### config.mk
export PLATFORM = ihp-sg13g2
export DESIGN_NAME = rc4_crack_controller
export DESIGN_NICKNAME = d
export VERILOG_FILES = /design/src/rtl/rc4_crack_controller.sv
export SDC_FILE = /design/constraint.sdc
export NUM_CORES = 1
export LEC_CHECK = 0
export BUFFER_PORTS_ARGS = -buffer_cell sg13g2_buf_2
export CAP_MARGIN = 30
export CORE_MARGIN = 20
export CORE_UTILIZATION = 47
export DETAILED_ROUTE_END_ITERATION = 8
export GPL_TIMING_DRIVEN = 1
export PLACE_DENSITY = 0.81
export SYNTH_ARGS = -nofsm -noshare
export SYNTH_HDL_FRONTEND = slang
export SYNTH_SLANG_ARGS = --single-unit
### constraint.sdc
create_clock -name clk -period 1.5 [get_ports clk]
set_input_delay 0.075 -clock clk [delete_from_list [all_inputs] [get_ports clk]]
set_output_delay 0.075 -clock clk [all_outputs]
set_load 0.02 [all_outputs]
### src/rtl/rc4_crack_controller.sv
// RC4 key-search sequencer: drives init / KSA / PRGA phases per candidate key,
// owns the S and D RAM port muxes, then scans the decrypted bytes for plaintext.
module rc4_crack_controller #(
    parameter int                   KEY_WIDTH = 24,
    parameter logic [KEY_WIDTH-1:0] KEY_START = 24'h000000,
    parameter logic [KEY_WIDTH-1:0] KEY_LAST  = 24'h3FFFFF,
    parameter int                   MSG_LEN   = 32
) (
    input  logic                 clk,
    input  logic                 rst,
    input  logic                 start,
    output logic [KEY_WIDTH-1:0] key,
    output logic                 phase_rst,
    output logic                 init_start,
    output logic                 ksa_start,
    output logic                 prga_start,
    input  logic                 init_finish,
    input  logic                 ksa_finish,
    input  logic                 prga_finish,
    input  logic [7:0]           init_addr_S,
    input  logic [7:0]           ksa_addr_S,
    input  logic [7:0]           prga_addr_S,
    input  logic [7:0]           init_data_S,
    input  logic [7:0]           ksa_data_S,
    input  logic [7:0]           prga_data_S,
    input  logic                 init_wren_S,
    input  logic                 ksa_wren_S,
    input  logic                 prga_wren_S,
    output logic [7:0]           s_address,
    output logic [7:0]           s_data,
    output logic                 s_wren,
    input  logic [4:0]           prga_addr_D,
    input  logic [7:0]           prga_data_D,
    input  logic                 prga_wren_D,
    output logic [4:0]           d_address,
    output logic [7:0]           d_data,
    output logic                 d_wren,
    input  logic [7:0]           q_D,
    output logic                 busy,
    output logic                 found,
    output logic                 fail
);

    typedef enum logic [3:0] {
        ST_IDLE,
        ST_RESET_SUBS,
        ST_INIT_RUN,
        ST_KSA_RUN,
        ST_PRGA_RUN,
        ST_CHECK_ADDR,
        ST_CHECK_WAIT,
        ST_CHECK_EVAL,
        ST_NEXT_KEY,
        ST_FOUND,
        ST_FAIL
    } state_t;

    localparam logic [4:0] IDX_LAST = 5'(MSG_LEN - 1);

    state_t               state_q;
    state_t               state_d;
    logic [KEY_WIDTH-1:0] key_q;
    logic [4:0]           idx_q;
    logic                 byte_ok;
    logic                 idx_last;
    logic                 key_last;

    // Printable plaintext: lowercase letters or space
    assign byte_ok  = (q_D >= 8'h61 && q_D <= 8'h7A) || (q_D == 8'h20);
    assign idx_last = (idx_q == IDX_LAST);
    assign key_last = (key_q == KEY_LAST);
    assign key      = key_q;

    always_ff @(posedge clk or posedge rst) begin
        if (rst) begin
            state_q <= ST_IDLE;
            key_q   <= KEY_START;
            idx_q   <= 5'd0;
        end else begin
            state_q <= state_d;
            unique case (state_q)
                ST_PRGA_RUN:   idx_q <= 5'd0;
                ST_CHECK_EVAL: if (byte_ok && !idx_last) idx_q <= idx_q + 5'd1;
                ST_NEXT_KEY:   if (!key_last) key_q <= key_q + KEY_WIDTH'(1);
                default:       ;
            endcase
        end
    end

    always_comb begin
        state_d    = state_q;
        phase_rst  = 1'b0;
        init_start = 1'b0;
        ksa_start  = 1'b0;
        prga_start = 1'b0;
        s_address  = 8'd0;
        s_data     = 8'd0;
        s_wren     = 1'b0;
        d_address  = 5'd0;
        d_data     = 8'd0;
        d_wren     = 1'b0;
        busy       = 1'b1;
        found      = 1'b0;
        fail       = 1'b0;
        unique case (state_q)
            ST_IDLE: begin
                busy = 1'b0;
                if (start) state_d = ST_RESET_SUBS;
            end
            ST_RESET_SUBS: begin
                phase_rst = 1'b1;
                state_d   = ST_INIT_RUN;
            end
            ST_INIT_RUN: begin
                init_start = 1'b1;
                s_address  = init_addr_S;
                s_data     = init_data_S;
                s_wren     = init_wren_S;
                if (init_finish) state_d = ST_KSA_RUN;
            end
            ST_KSA_RUN: begin
                ksa_start = 1'b1;
                s_address = ksa_addr_S;
                s_data    = ksa_data_S;
                s_wren    = ksa_wren_S;
                if (ksa_finish) state_d = ST_PRGA_RUN;
            end
            ST_PRGA_RUN: begin
                prga_start = 1'b1;
                s_address  = prga_addr_S;
                s_data     = prga_data_S;
                s_wren     = prga_wren_S;
                d_address  = prga_addr_D;
                d_data     = prga_data_D;
                d_wren     = prga_wren_D;
                if (prga_finish) state_d = ST_CHECK_ADDR;
            end
            ST_CHECK_ADDR: begin
                d_address = idx_q;
                state_d   = ST_CHECK_WAIT;
            end
            ST_CHECK_WAIT: begin
                d_address = idx_q;
                state_d   = ST_CHECK_EVAL;
            end
            ST_CHECK_EVAL: begin
                d_address = idx_q;
                if (!byte_ok)      state_d = ST_NEXT_KEY;
                else if (idx_last) state_d = ST_FOUND;
                else               state_d = ST_CHECK_ADDR;
            end
            ST_NEXT_KEY: begin
                state_d = key_last ? ST_FAIL : ST_RESET_SUBS;
            end
            ST_FOUND: begin
                busy  = 1'b0;
                found = 1'b1;
            end
            ST_FAIL: begin
                busy = 1'b0;
                fail = 1'b1;
            end
            default: begin
                busy    = 1'b0;
                state_d = ST_IDLE;
            end
        endcase
    end

endmodule

* Yosys cells after proc, flatten, opt, wreduce, memory -nomap -nowiden *
Cells that the tools add are included.

operators by class
  add/subtract/negate cells = 2
  $lt $le $gt $ge = 2
  equality and inequality tests = 18
  multiplexer cells = 23
  bitwise gates (word level) = 2
  reduce and logical (&&, ||, !) cells = 12

operator list
  operator                                                            number
  case mux 8 bit (3 select lines)                                     2
  case mux 4 bit (10 select lines)                                    1
  two-way mux 4 bit                                                   7
  adder 24 x 1 -> 24 bit (second input constant)                      1
  equality test 24 x 22 -> 1 bit (second input constant)              1
  case mux 5 bit (2 select lines)                                     2
  equality test 4 x 3 -> 1 bit (second input constant)                4
  equality test 4 bit (second input constant)                         3
  inequality test 2 bit (second input constant)                       5
  equality test 4 x 2 -> 1 bit (second input constant)                2
  equality test 8 x 6 -> 1 bit (second input constant)                1
  greater-or-equal comparator 8 x 7 -> 1 bit (second input constant)  1
  less-or-equal comparator 8 x 7 -> 1 bit (second input constant)     1
  two-way mux 1 bit                                                   8
  two-way mux 8 bit                                                   1
  OR reduction 8 bit                                                  1
  adder 5 x 1 -> 5 bit (second input constant)                        1
  equality test 5 bit (second input constant)                         1
  two-way mux 5 bit                                                   1
  AND reduction 5 bit                                                 1
  equality test 4 x 1 -> 1 bit (second input constant)                1
  logical NOT 4 bit                                                   1
  AND reduction 2 bit                                                 2
  case mux 1 bit (3 select lines)                                     1
  other kinds (7)                                                     9

word-level totals
  register bits after elaboration = 33
  output and inout port bits = 62

* Longest topological paths before layout *
Gate-level depths: netlist of the first run.

  depth in word-level cells = 6
  mapped depth = 8

* Worst setup path before layout of the first run *
No wires, ideal clock.

  path kind = reg2reg
  start point = reg key_q[1] (netlist: key[1])
  end point = reg key_q[20] (netlist: key[20])
  library setup time = 0.125 ns
  arrival = 1.197 ns
  slack = 0.178 ns
  cell stages (with the launch flop) = 6
  buffers on the path = 0
  period minus slack after synthesis = 1.322 ns
  path through = dfrbpq_1 -> and4_1 -> nand3_1 -> nor4_2 -> nand4_1 -> xnor2_1

between the ends
  cells in the longest elaborated chain, start to end = 3
  elaborated cells between the ends (all ways) = 4
  those cells by class = add/sub: 1; eq/ne: 1; bitwise: 1; reduce/logical: 1

RTL lines
  element                                                         RTL line  RTL
  start, declared                                                 62        logic [KEY_WIDTH-1:0] key_q;
  start signal, assigned                                          84        ST_NEXT_KEY: if (!key_last) key_q <= key_q + KEY_WIDTH'(1);
  branches (longest 3 deep; another with adder 24 x 1 -> 24 bit)  --

Parallel ways; which one is timed is not known.
A chain may end at the register's enable or synchronous reset.

* Worst setup path after layout of the first run *
  start point = reg key_q[0] (netlist: key[0])
  end point = reg key_q[22] (netlist: key[22])

Same word-level chain as after synthesis.

==> results.cfg, run 1 <==
[clocking]
clock_path_buffers = 2
ctsHoldBuffers = 0
cts.sinks = 33
cts-htree-levels = 3
cts.reportedPaths.clkPinSlew_ns = 0.04
cts_buffers = 9
clk_latency_ns = 0.22
tritoncts = done
clockRootBuffer = buf_4

[timing]
layout_setup_ws_ns = 0.0636
rsz0062_at_grt = yes
whs_ns = 0.205
finalHoldViolations = 0
period_share_pct = 95.8
slew_violations = 0
period_needed_ns = 1.44
slew_headroom_pct = 86.6
drv_fanout = 0
fin_skew_ns = 0.00516
finalSetupViolations = 0
tightest_slew_ns = 0.336
max_freq_mhz = 696

[placement]
place_hpwl_mm = 10.3
portBuffers = 140
post_dp_cell_area_um2 = 5360
place_ws_ns = 0.0921
gp_congestion = 0.633

[logic_synthesis]
synth_nets = 366
seq_area_frac_synth_pct = 40.1
synth_cell_types = 28
synthXorXnorAreaFrac_pct = 8.28
netlist_area_um2 = 4030
yosys.area_share.simple_pct = 33.2
synth_comb_area_leader = simple AND/OR/NAND/NOR gates
muxShareOfSynthArea_pct = 2.70
ys_seq_elements = 33
ys.warnings.count = 1
netlist_instances = 287
synth_compound_area_share_pct = 11.1
syn_avg_cell_area_um2 = 14.1

[pwr]
p_leak_nw = 183
peakVddDrop_mv = 3.27
power.density_nw_per_um2 = 308

[final_layout]
drive_gt1_share_pct = 34.4
diodes = 0
synthToLayoutAreaGrowth_pct = 37.7
final_area_um2 = 5550
nets = 527

[route]
num_vias = 2608
wl_per_cell_um = 26.3
antenna_left = 0
firstDrtPassIters = 4
wl_metal3_mm = 4.69
drt-metal2-wl_mm = 6.97
metal4WireLength_um = 265
drc = 0
viasPerCell = 5.76
drt_iter0_markers = 161
wirelength_mm = 11.9

[grt]
grt_pass1_wl_mm = 17.5
antenna_found_initial = 0
grt-ovfl-total = 0
grt_usage_pct = 8.96
grt_pass1_vias = 2513
grt_max_degree = 9

[critical_path]
crit_arrival_ns = 1.54
crit_required_ns = 1.60
worstSetupStartpointType = register
path_max_fanout = 6
crit_type = reg2reg
endpoint_kind = register

[die]
fp.dieH_um = 133
initial_core_util_pct = 50.3
die_area_um2 = 17600
rows = 23
io_pins = 141
fp.dieW_um = 133
coreArea_um2 = 8010
tapCellCount = 0

[run_status]
status = complete, no violations

[min_path]
hold_class = in2reg

[job]
max_cap_viol_count = 0
## cells in the mapped netlist
library cell / count / area, µm²
a21o_1: 2 / 25.4
or3_1: 1 / 12.7
nand4_1: 11 / 120
nor4_1: 2 / 21.8
xor2_1: 4 / 58.1
nor4_2: 1 / 21.8
nand2b_1: 1 / 9.07
nand3b_1: 3 / 38.1
a221oi_1: 3 / 43.5
mux2_1: 6 / 109
nor2b_1: 5 / 45.4
nor2_2: 2 / 21.8
buf_1: 14 / 102
dfrbpq_1: 33 / 1620
buf_2: 1 / 9.07
a21oi_1: 10 / 90.7
a22oi_1: 20 / 217
nor2_1: 16 / 116
nand2_1: 62 / 450
nor3_1: 5 / 45.4
or2_1: 4 / 36.3
xnor2_1: 19 / 276
and4_1: 4 / 58.1
inv_1: 14 / 76.2
o21ai_1: 8 / 72.6
and2_1: 15 / 136
and3_1: 4 / 50.8
nand3_1: 17 / 154
## routing by layer
layer / global-route usage, % / part of all wire [%] / vias up
Metal5: 0 / 0.042 / -
Metal4: 0 / 2.2 / 3
Metal3: 12.5 / 39 / 61
Metal2: 24.9 / 58 / 1207
Metal1: - / - / 1337
## cells by family after synthesis
logic type,Yosys count
buf+inv,29
compound gates,43
flops,33
mux,6
simple gates,153
xor+xnor,23
## placed cells by master (no fill, tap or decap)
master / n
nor4_2: 1
or3_1: 1
inv_1: 21
a21oi_1: 10
or2_1: 4
a21o_1: 2
xnor2_1: 19
buf_1: 23
and3_1: 4
nor4_1: 2
nand3_1: 17
nor2_1: 15
o21ai_1: 8
xor2_1: 4
nor2_2: 3
nand2_1: 62
buf_2: 142
and4_1: 4
mux2_1: 6
nor3_1: 5
a221oi_1: 3
nand3b_1: 3
nor2b_2: 1
and2_1: 15
nand2b_1: 1
buf_4: 9
nand4_1: 11
nor2b_1: 4
a22oi_1: 20
dfrbpq_1: 33
## state kept, by name, summed over array words and instances, names as in the netlist
register,cells
key,24
idx_q,5
state_q,4
## worst max-delay path, stage by stage, from the launching register on
cell and delay [ns]:
dfrbpq_1 0.24, and4_1 0.19, nand3_1 0.24, nor3_1 0.30, nand4_1 0.18, mux2_1 0.16
## layout make-up
cell class	instances	area [µm²]
Fill cell	428	2460
Timing Repair Buffer	165	1460
Clock buffer	9	131
Inverter	14	76.2
Sequential cell	33	1620
Multi-Input combinational cell	225	2240
Clock inverter	7	38.1
## per-stage QoR
step	std cells	setup TNS (ns)	utilization (%)	total power, mW
after floorplan	287	0	-	1.20
after global placement	435	0	66.9	1.27
after detailed placement	435	0	66.9	1.27
after CTS	451	0	69.0	1.72
after global routing	453	-0.0658	69.3	1.76
final	453	0	69.3	1.71
## final timing paths
check / startpoint / end / slack (ns) / cells after the start
setup / recovery: key[0] / key[22] / 0.06 / 5
hold / removal: prga_finish / state_q[3] / 0.20 / 4
setup reg to reg: key[0] / key[22] / 0.06 / 5
hold reg to reg: key[9] / key[9] / 0.29 / 1
max in group asynchronous: rst / idx_q[2] / 1.00 / 3
min in group asynchronous: rst / key[17] / 0.21 / 2
## where the power goes
part	internal, mW	total [mW]	switching, mW
sequential	1.17	1.17	0
combinational	0.0564	0.0904	0.0339
clock	0.234	0.451	0.217
total	1.46	1.71	0.251
## timing repair
action                     CTS  global route
setup endpoints to repair    0            23
setup buffers                0             2
gates resized for setup      0             4
Note: power is estimated with default switching activity, not from simulation.
==> inputs of run 2 (changes only) <==
--- a/config.mk
+++ b/config.mk
@@ -8,10 +8,11 @@
 export BUFFER_PORTS_ARGS = -buffer_cell sg13g2_buf_2
 export CAP_MARGIN = 30
 export CORE_MARGIN = 20
-export CORE_UTILIZATION = 47
+export CORE_UTILIZATION = 48
+export CTS_BUF_LIST = sg13g2_buf_4
 export DETAILED_ROUTE_END_ITERATION = 8
 export GPL_TIMING_DRIVEN = 1
-export PLACE_DENSITY = 0.81
+export PLACE_DENSITY = 0.82
 export SYNTH_ARGS = -nofsm -noshare
 export SYNTH_HDL_FRONTEND = slang
 export SYNTH_SLANG_ARGS = --single-unit
==> run 2 against run 1 <==
Die area down 1.5%; clock power down 2%; sequential share of layout area shrank 0.64 points; largest cell class unchanged.
==> results.cfg, run 2 (synthesized netlist as in run 1, its figures left out) <==
[run_status]
status = complete, no violations

[die]
rows = 23
fp.dieH_um = 132
initial_core_util_pct = 50.9
io_pins = 141
tapCellCount = 0
fp.dieW_um = 132
coreArea_um2 = 7930
die_area_um2 = 17300

[timing]
period_share_pct = 92.0
fin_skew_ns = 0.00404
finalSetupViolations = 0
slew_headroom_pct = 86.6
finalHoldViolations = 0
drv_fanout = 0
tightest_slew_ns = 0.336
slew_violations = 0
max_freq_mhz = 725
period_needed_ns = 1.38

[clocking]
clockRootBuffer = buf_4
cts.sinks = 33
cts.reportedPaths.clkPinSlew_ns = 0.04
cts-htree-levels = 3
clock_path_buffers = 2
cts_buffers = 9
tritoncts = done
clk_latency_ns = 0.21

[route]
num_vias = 2692
drt_iter0_markers = 148
drc = 0
firstDrtPassIters = 4
wirelength_mm = 12.0
wl_per_cell_um = 25.8
viasPerCell = 5.79
antenna_left = 0

[grt]
grt_pass1_vias = 2502
grt_usage_pct = 9.19
grt_max_degree = 9
grt-ovfl-total = 0
antenna_found_initial = 0
grt_pass1_wl_mm = 17.8

[final_layout]
finalNonFillerCells = 465
drive_gt1_share_pct = 34.6
num-fill-cells = 402
diodes = 0
nets = 539
final_cell_mix = buf_2, nand2_1, dfrbpq_1
final_area_um2 = 5680
layout_commonest_cell = buf_2
synthToLayoutAreaGrowth_pct = 40.8
largest_reg_flops = 24

[placement]
portBuffers = 140
gp_congestion = 0.616
placed_cells = 438
post_dp_cell_area_um2 = 5400
place_hpwl_mm = 10.0

[pwr]
power.density_nw_per_um2 = 300
peakVddDrop_mv = 6.52
p_leak_nw = 175

[critical_path]
worstReg2RegStart = key[1]
r2r_cells = 6
crit_type = reg2out
worstReg2RegEnd = key[18]
max_stage_delay_ns = 0.24
crit_arrival_ns = 1.30
crit_required_ns = 1.42
worstSetupStartpointType = register
path_max_fanout = 8
cp_cell_sequence = buf_1 > or2_1 > nor2_2 > buf_2 > nand2_1 > nand2_1 > buf_2
endpoint_kind = output port
ff2ff_setup_slack_ns = 0.16
cpMaxStageDelayCell = dfrbpq_1

[job]
max_cap_viol_count = 0

[min_path]
hold_class = in2async
## run 2: critical path, delay by kind of cell, from the launching register on
kind	cells	cell delay, ns
AND/OR/NAND/NOR	4	0.43
buffers and inverters	3	0.43
flip-flops	1	0.24
## run 2: power by group
group	total (mW)	internal (mW)	switching [mW]
sequential	1.17	1.17	0
clock	0.441	0.233	0.208
combinational	0.0909	0.0571	0.0338
total	1.70	1.46	0.242
## run 2: cell type report
class / count / area, µm² / area share (%)
timing repair buffer: 177 / 1580 / 27.8
clock inverter: 7 / 38.1 / 0.671
multi-input combinational: 225 / 2240 / 39.4
inverter: 14 / 76.2 / 1.34
clock buffer: 9 / 131 / 2.30
sequential: 33 / 1620 / 28.5
## run 2: how the worst max path moves through the flow
| stage | start | to | slack (ns) | cells past startpoint |
|---|---|---|---|---|
| finish | state_q[1] | s_data[3] | 0.12 | 7 |
| global route | state_q[1] | s_data[3] | -0.02 | 7 |
| CTS | state_q[3] | s_address[0] | 0.04 | 7 |
| detailed placement | key[0] | key[16] | 0.14 | 6 |
| global placement | state_q[3] | s_data[7] | 0.20 | 7 |
| floorplan | key[1] | key[20] | 0.18 | 5 |
## run 2: per-stage QoR
step	setup WS, ns	power [mW]	util, %	hold slack, ns	TNS [ns]
after detailed placement	0.137	1.28	68.1	0.293	0
final	0.121	1.70	71.6	0.195	0
after global placement	0.202	1.27	68.1	0.280	0
after floorplan	0.178	1.20	-	0.246	0
after CTS	0.0387	1.71	70.3	0.182	0
after global routing	-0.0206	1.75	71.6	0.183	-0.0221
## run 2: metal layers
metal   GRT usage (%)  vias to the layer above  wire, µm
Metal1              -                     1363         -
Metal2           25.7                     1244      6830
Metal3           12.7                       85      4650
Metal4              0                        0       524
Metal5              0                        -         0
## run 2: what timing repair did
| item | CTS | global route |
|---|---|---|
| setup buffers | 0 | 11 |
| resized for setup | 2 | 3 |
| pin swaps | 0 | 1 |
| hold buffers | 0 | 0 |
| setup endpoints to repair | 15 | 20 |
==> inputs of run 3 (changes only) <==
--- a/config.mk
+++ b/config.mk
@@ -8,11 +8,11 @@
 export BUFFER_PORTS_ARGS = -buffer_cell sg13g2_buf_2
 export CAP_MARGIN = 30
 export CORE_MARGIN = 20
-export CORE_UTILIZATION = 48
+export CORE_UTILIZATION = 50
 export CTS_BUF_LIST = sg13g2_buf_4
 export DETAILED_ROUTE_END_ITERATION = 8
 export GPL_TIMING_DRIVEN = 1
-export PLACE_DENSITY = 0.82
+export PLACE_DENSITY = 0.85
 export SYNTH_ARGS = -nofsm -noshare
 export SYNTH_HDL_FRONTEND = slang
 export SYNTH_SLANG_ARGS = --single-unit
==> constraint.sdc (replaced) <==
create_clock -name clk -period 1.6 [get_ports clk]
set_input_delay 0.08 -clock clk [delete_from_list [all_inputs] [get_ports clk]]
set_output_delay 0.08 -clock clk [all_outputs]
set_load 0.02 [all_outputs]
==> run 3 against run 2 <==
Flip-flop and latch count unchanged; critical endpoint is now s_address[7]; die area down 2.8%; combinational power down 6.9%; worst hold slack worse by 0.016 ns.
==> results.cfg, run 3 (synthesized netlist as in run 1, its figures left out) <==
[final_layout]
final_cell_mix = buf_2, nand2_1, dfrbpq_1
num-fill-cells = 368
multi_input_area_um2 = 2240
drive_gt1_share_pct = 34.4
synthToLayoutAreaGrowth_pct = 37.1
diodes = 0
layout_commonest_cell = buf_2
largest_reg_flops = 24
nets = 524
finalNonFillerCells = 450
regArea_um2 = 1620

[critical_path]
max_stage_delay_ns = 0.24
cpMaxStageDelayCell = dfrbpq_1
cp_cell_sequence = buf_1 > nand2_1 > nor2_2 > buf_1 > a22oi_1 > nand2_1 > buf_2
worstSetupStartpointType = register
r2r_cells = 5
ff2ff_setup_slack_ns = 0.17
endpoint_kind = output port
worstReg2RegEnd = key[20]
worstReg2RegStart = key[0]
crit_arrival_ns = 1.37
crit_type = reg2out
crit_required_ns = 1.52
path_max_fanout = 8

[placement]
portBuffers = 140
gp_congestion = 0.675
placed_cells = 434
place_hpwl_mm = 10.1

[clocking]
ctsHoldBuffers = 0
tritoncts = done
cts.reportedPaths.clkPinSlew_ns = 0.04
cts-htree-levels = 3
clockRootBuffer = buf_4
cts_buffers = 9
cts.sinks = 33
clk_latency_ns = 0.22
cts_setup_buffers = 0
clock_path_buffers = 2

[route]
antenna_left = 0
wl_metal3_mm = 4.78
drc = 0
wirelength_mm = 11.8
viasPerCell = 5.82
dr.max_layer_used = Metal4
drt-metal2-wl_mm = 6.67
num_vias = 2619
metal4WireLength_um = 368
firstDrtPassIters = 4
drt_iter0_markers = 105
wl_per_cell_um = 26.3

[min_path]
hold_class = in2reg
hold_path_startpoint = prga_finish
whs_path_depth = 4
hold_end = state_q[3]

[pwr]
peakVddDrop_mv = 2.87
p_leak_nw = 176
power.density_nw_per_um2 = 291

[timing]
slew_violations = 0
period_needed_ns = 1.45
tns_ns = 0
max_freq_mhz = 689
period_share_pct = 90.7
slew_headroom_pct = 86.4
finalHoldViolations = 0
rsz0062_at_grt = no
fin_skew_ns = 0.00553
tightest_slew_ns = 0.342
drv_fanout = 0
finalSetupViolations = 0

[job]
max_cap_viol_count = 0

[die]
rows = 23
fp.dieH_um = 130
coreArea_um2 = 7760
io_pins = 141
die_area_um2 = 16900
tapCellCount = 0
fp.dieW_um = 130
initial_core_util_pct = 52.0

[grt]
grt-ovfl-total = 0
grt_pass1_vias = 2458
grt_pass1_wl_mm = 17.8
grt_usage_pct = 9.44
grt_max_degree = 9
antenna_found_initial = 0

[run_status]
status = complete, no violations
## run 3: cell types whose count changed in the layout (fill, tap and decap cells not counted), sizes merged
cell,delta
buf,-15
## run 3: power breakdown
group          internal, mW  switching [mW]
Combinational        0.0532          0.0313
Sequential             1.10               0
Clock                 0.219           0.205
## run 3: worst max path at each step
stage                         endpoint  depth (start not counted)       start
after floorplan                key[20]                          5      key[1]
after global placement         key[20]                          5      key[1]
after detailed placement       key[20]                          5      key[1]
after CTS                    d_data[4]                          6  state_q[1]
after global routing      s_address[2]                          7  state_q[0]
final                     s_address[7]                          7  state_q[0]
## run 3: layer usage
metal / vias up / GRT usage, %
Metal1: 1336 / -
Metal2: 1206 / 26.4
Metal3: 77 / 13.1
Metal4: 0 / 0
Metal5: - / 0
## run 3: timing repair
| action | in CTS | in global routing |
|---|---|---|
| setup endpoints to repair | 0 | 13 |
| hold endpoints to repair | 0 | 0 |
| gates resized for setup | 0 | 3 |
## run 3: final cells by class
cell class              instances  area share [%]
clock buffers                   9            2.36
clock inverters                 7           0.689
inverters                      14            1.38
multi-input cells             225            40.5
flip-flops and latches         33            29.2
repair buffers                162            25.9
## run 3: stage by stage
step / util (%) / worst slack (ns) / hold slack [ns] / total power [mW] / instance area [µm²]
2_1_floorplan: - / 0.278 / 0.256 / 1.13 / 4030
3_3_place_gp: 69.0 / 0.251 / 0.285 / 1.19 / 5350
3_5_place_dp: 69.0 / 0.206 / 0.284 / 1.20 / 5350
4_1_cts: 71.1 / 0.0755 / 0.171 / 1.61 / 5520
5_1_grt: 71.2 / 0.0241 / 0.187 / 1.65 / 5530
6_report: 71.2 / 0.149 / 0.179 / 1.61 / 5530
## run 3: worst max-delay path, delay by kind of cell, from the launching register on
family / cells / cell delay, ns
flops: 1 / 0.24
simple gates: 3 / 0.34
compound gates: 1 / 0.09
buf+inv: 3 / 0.47
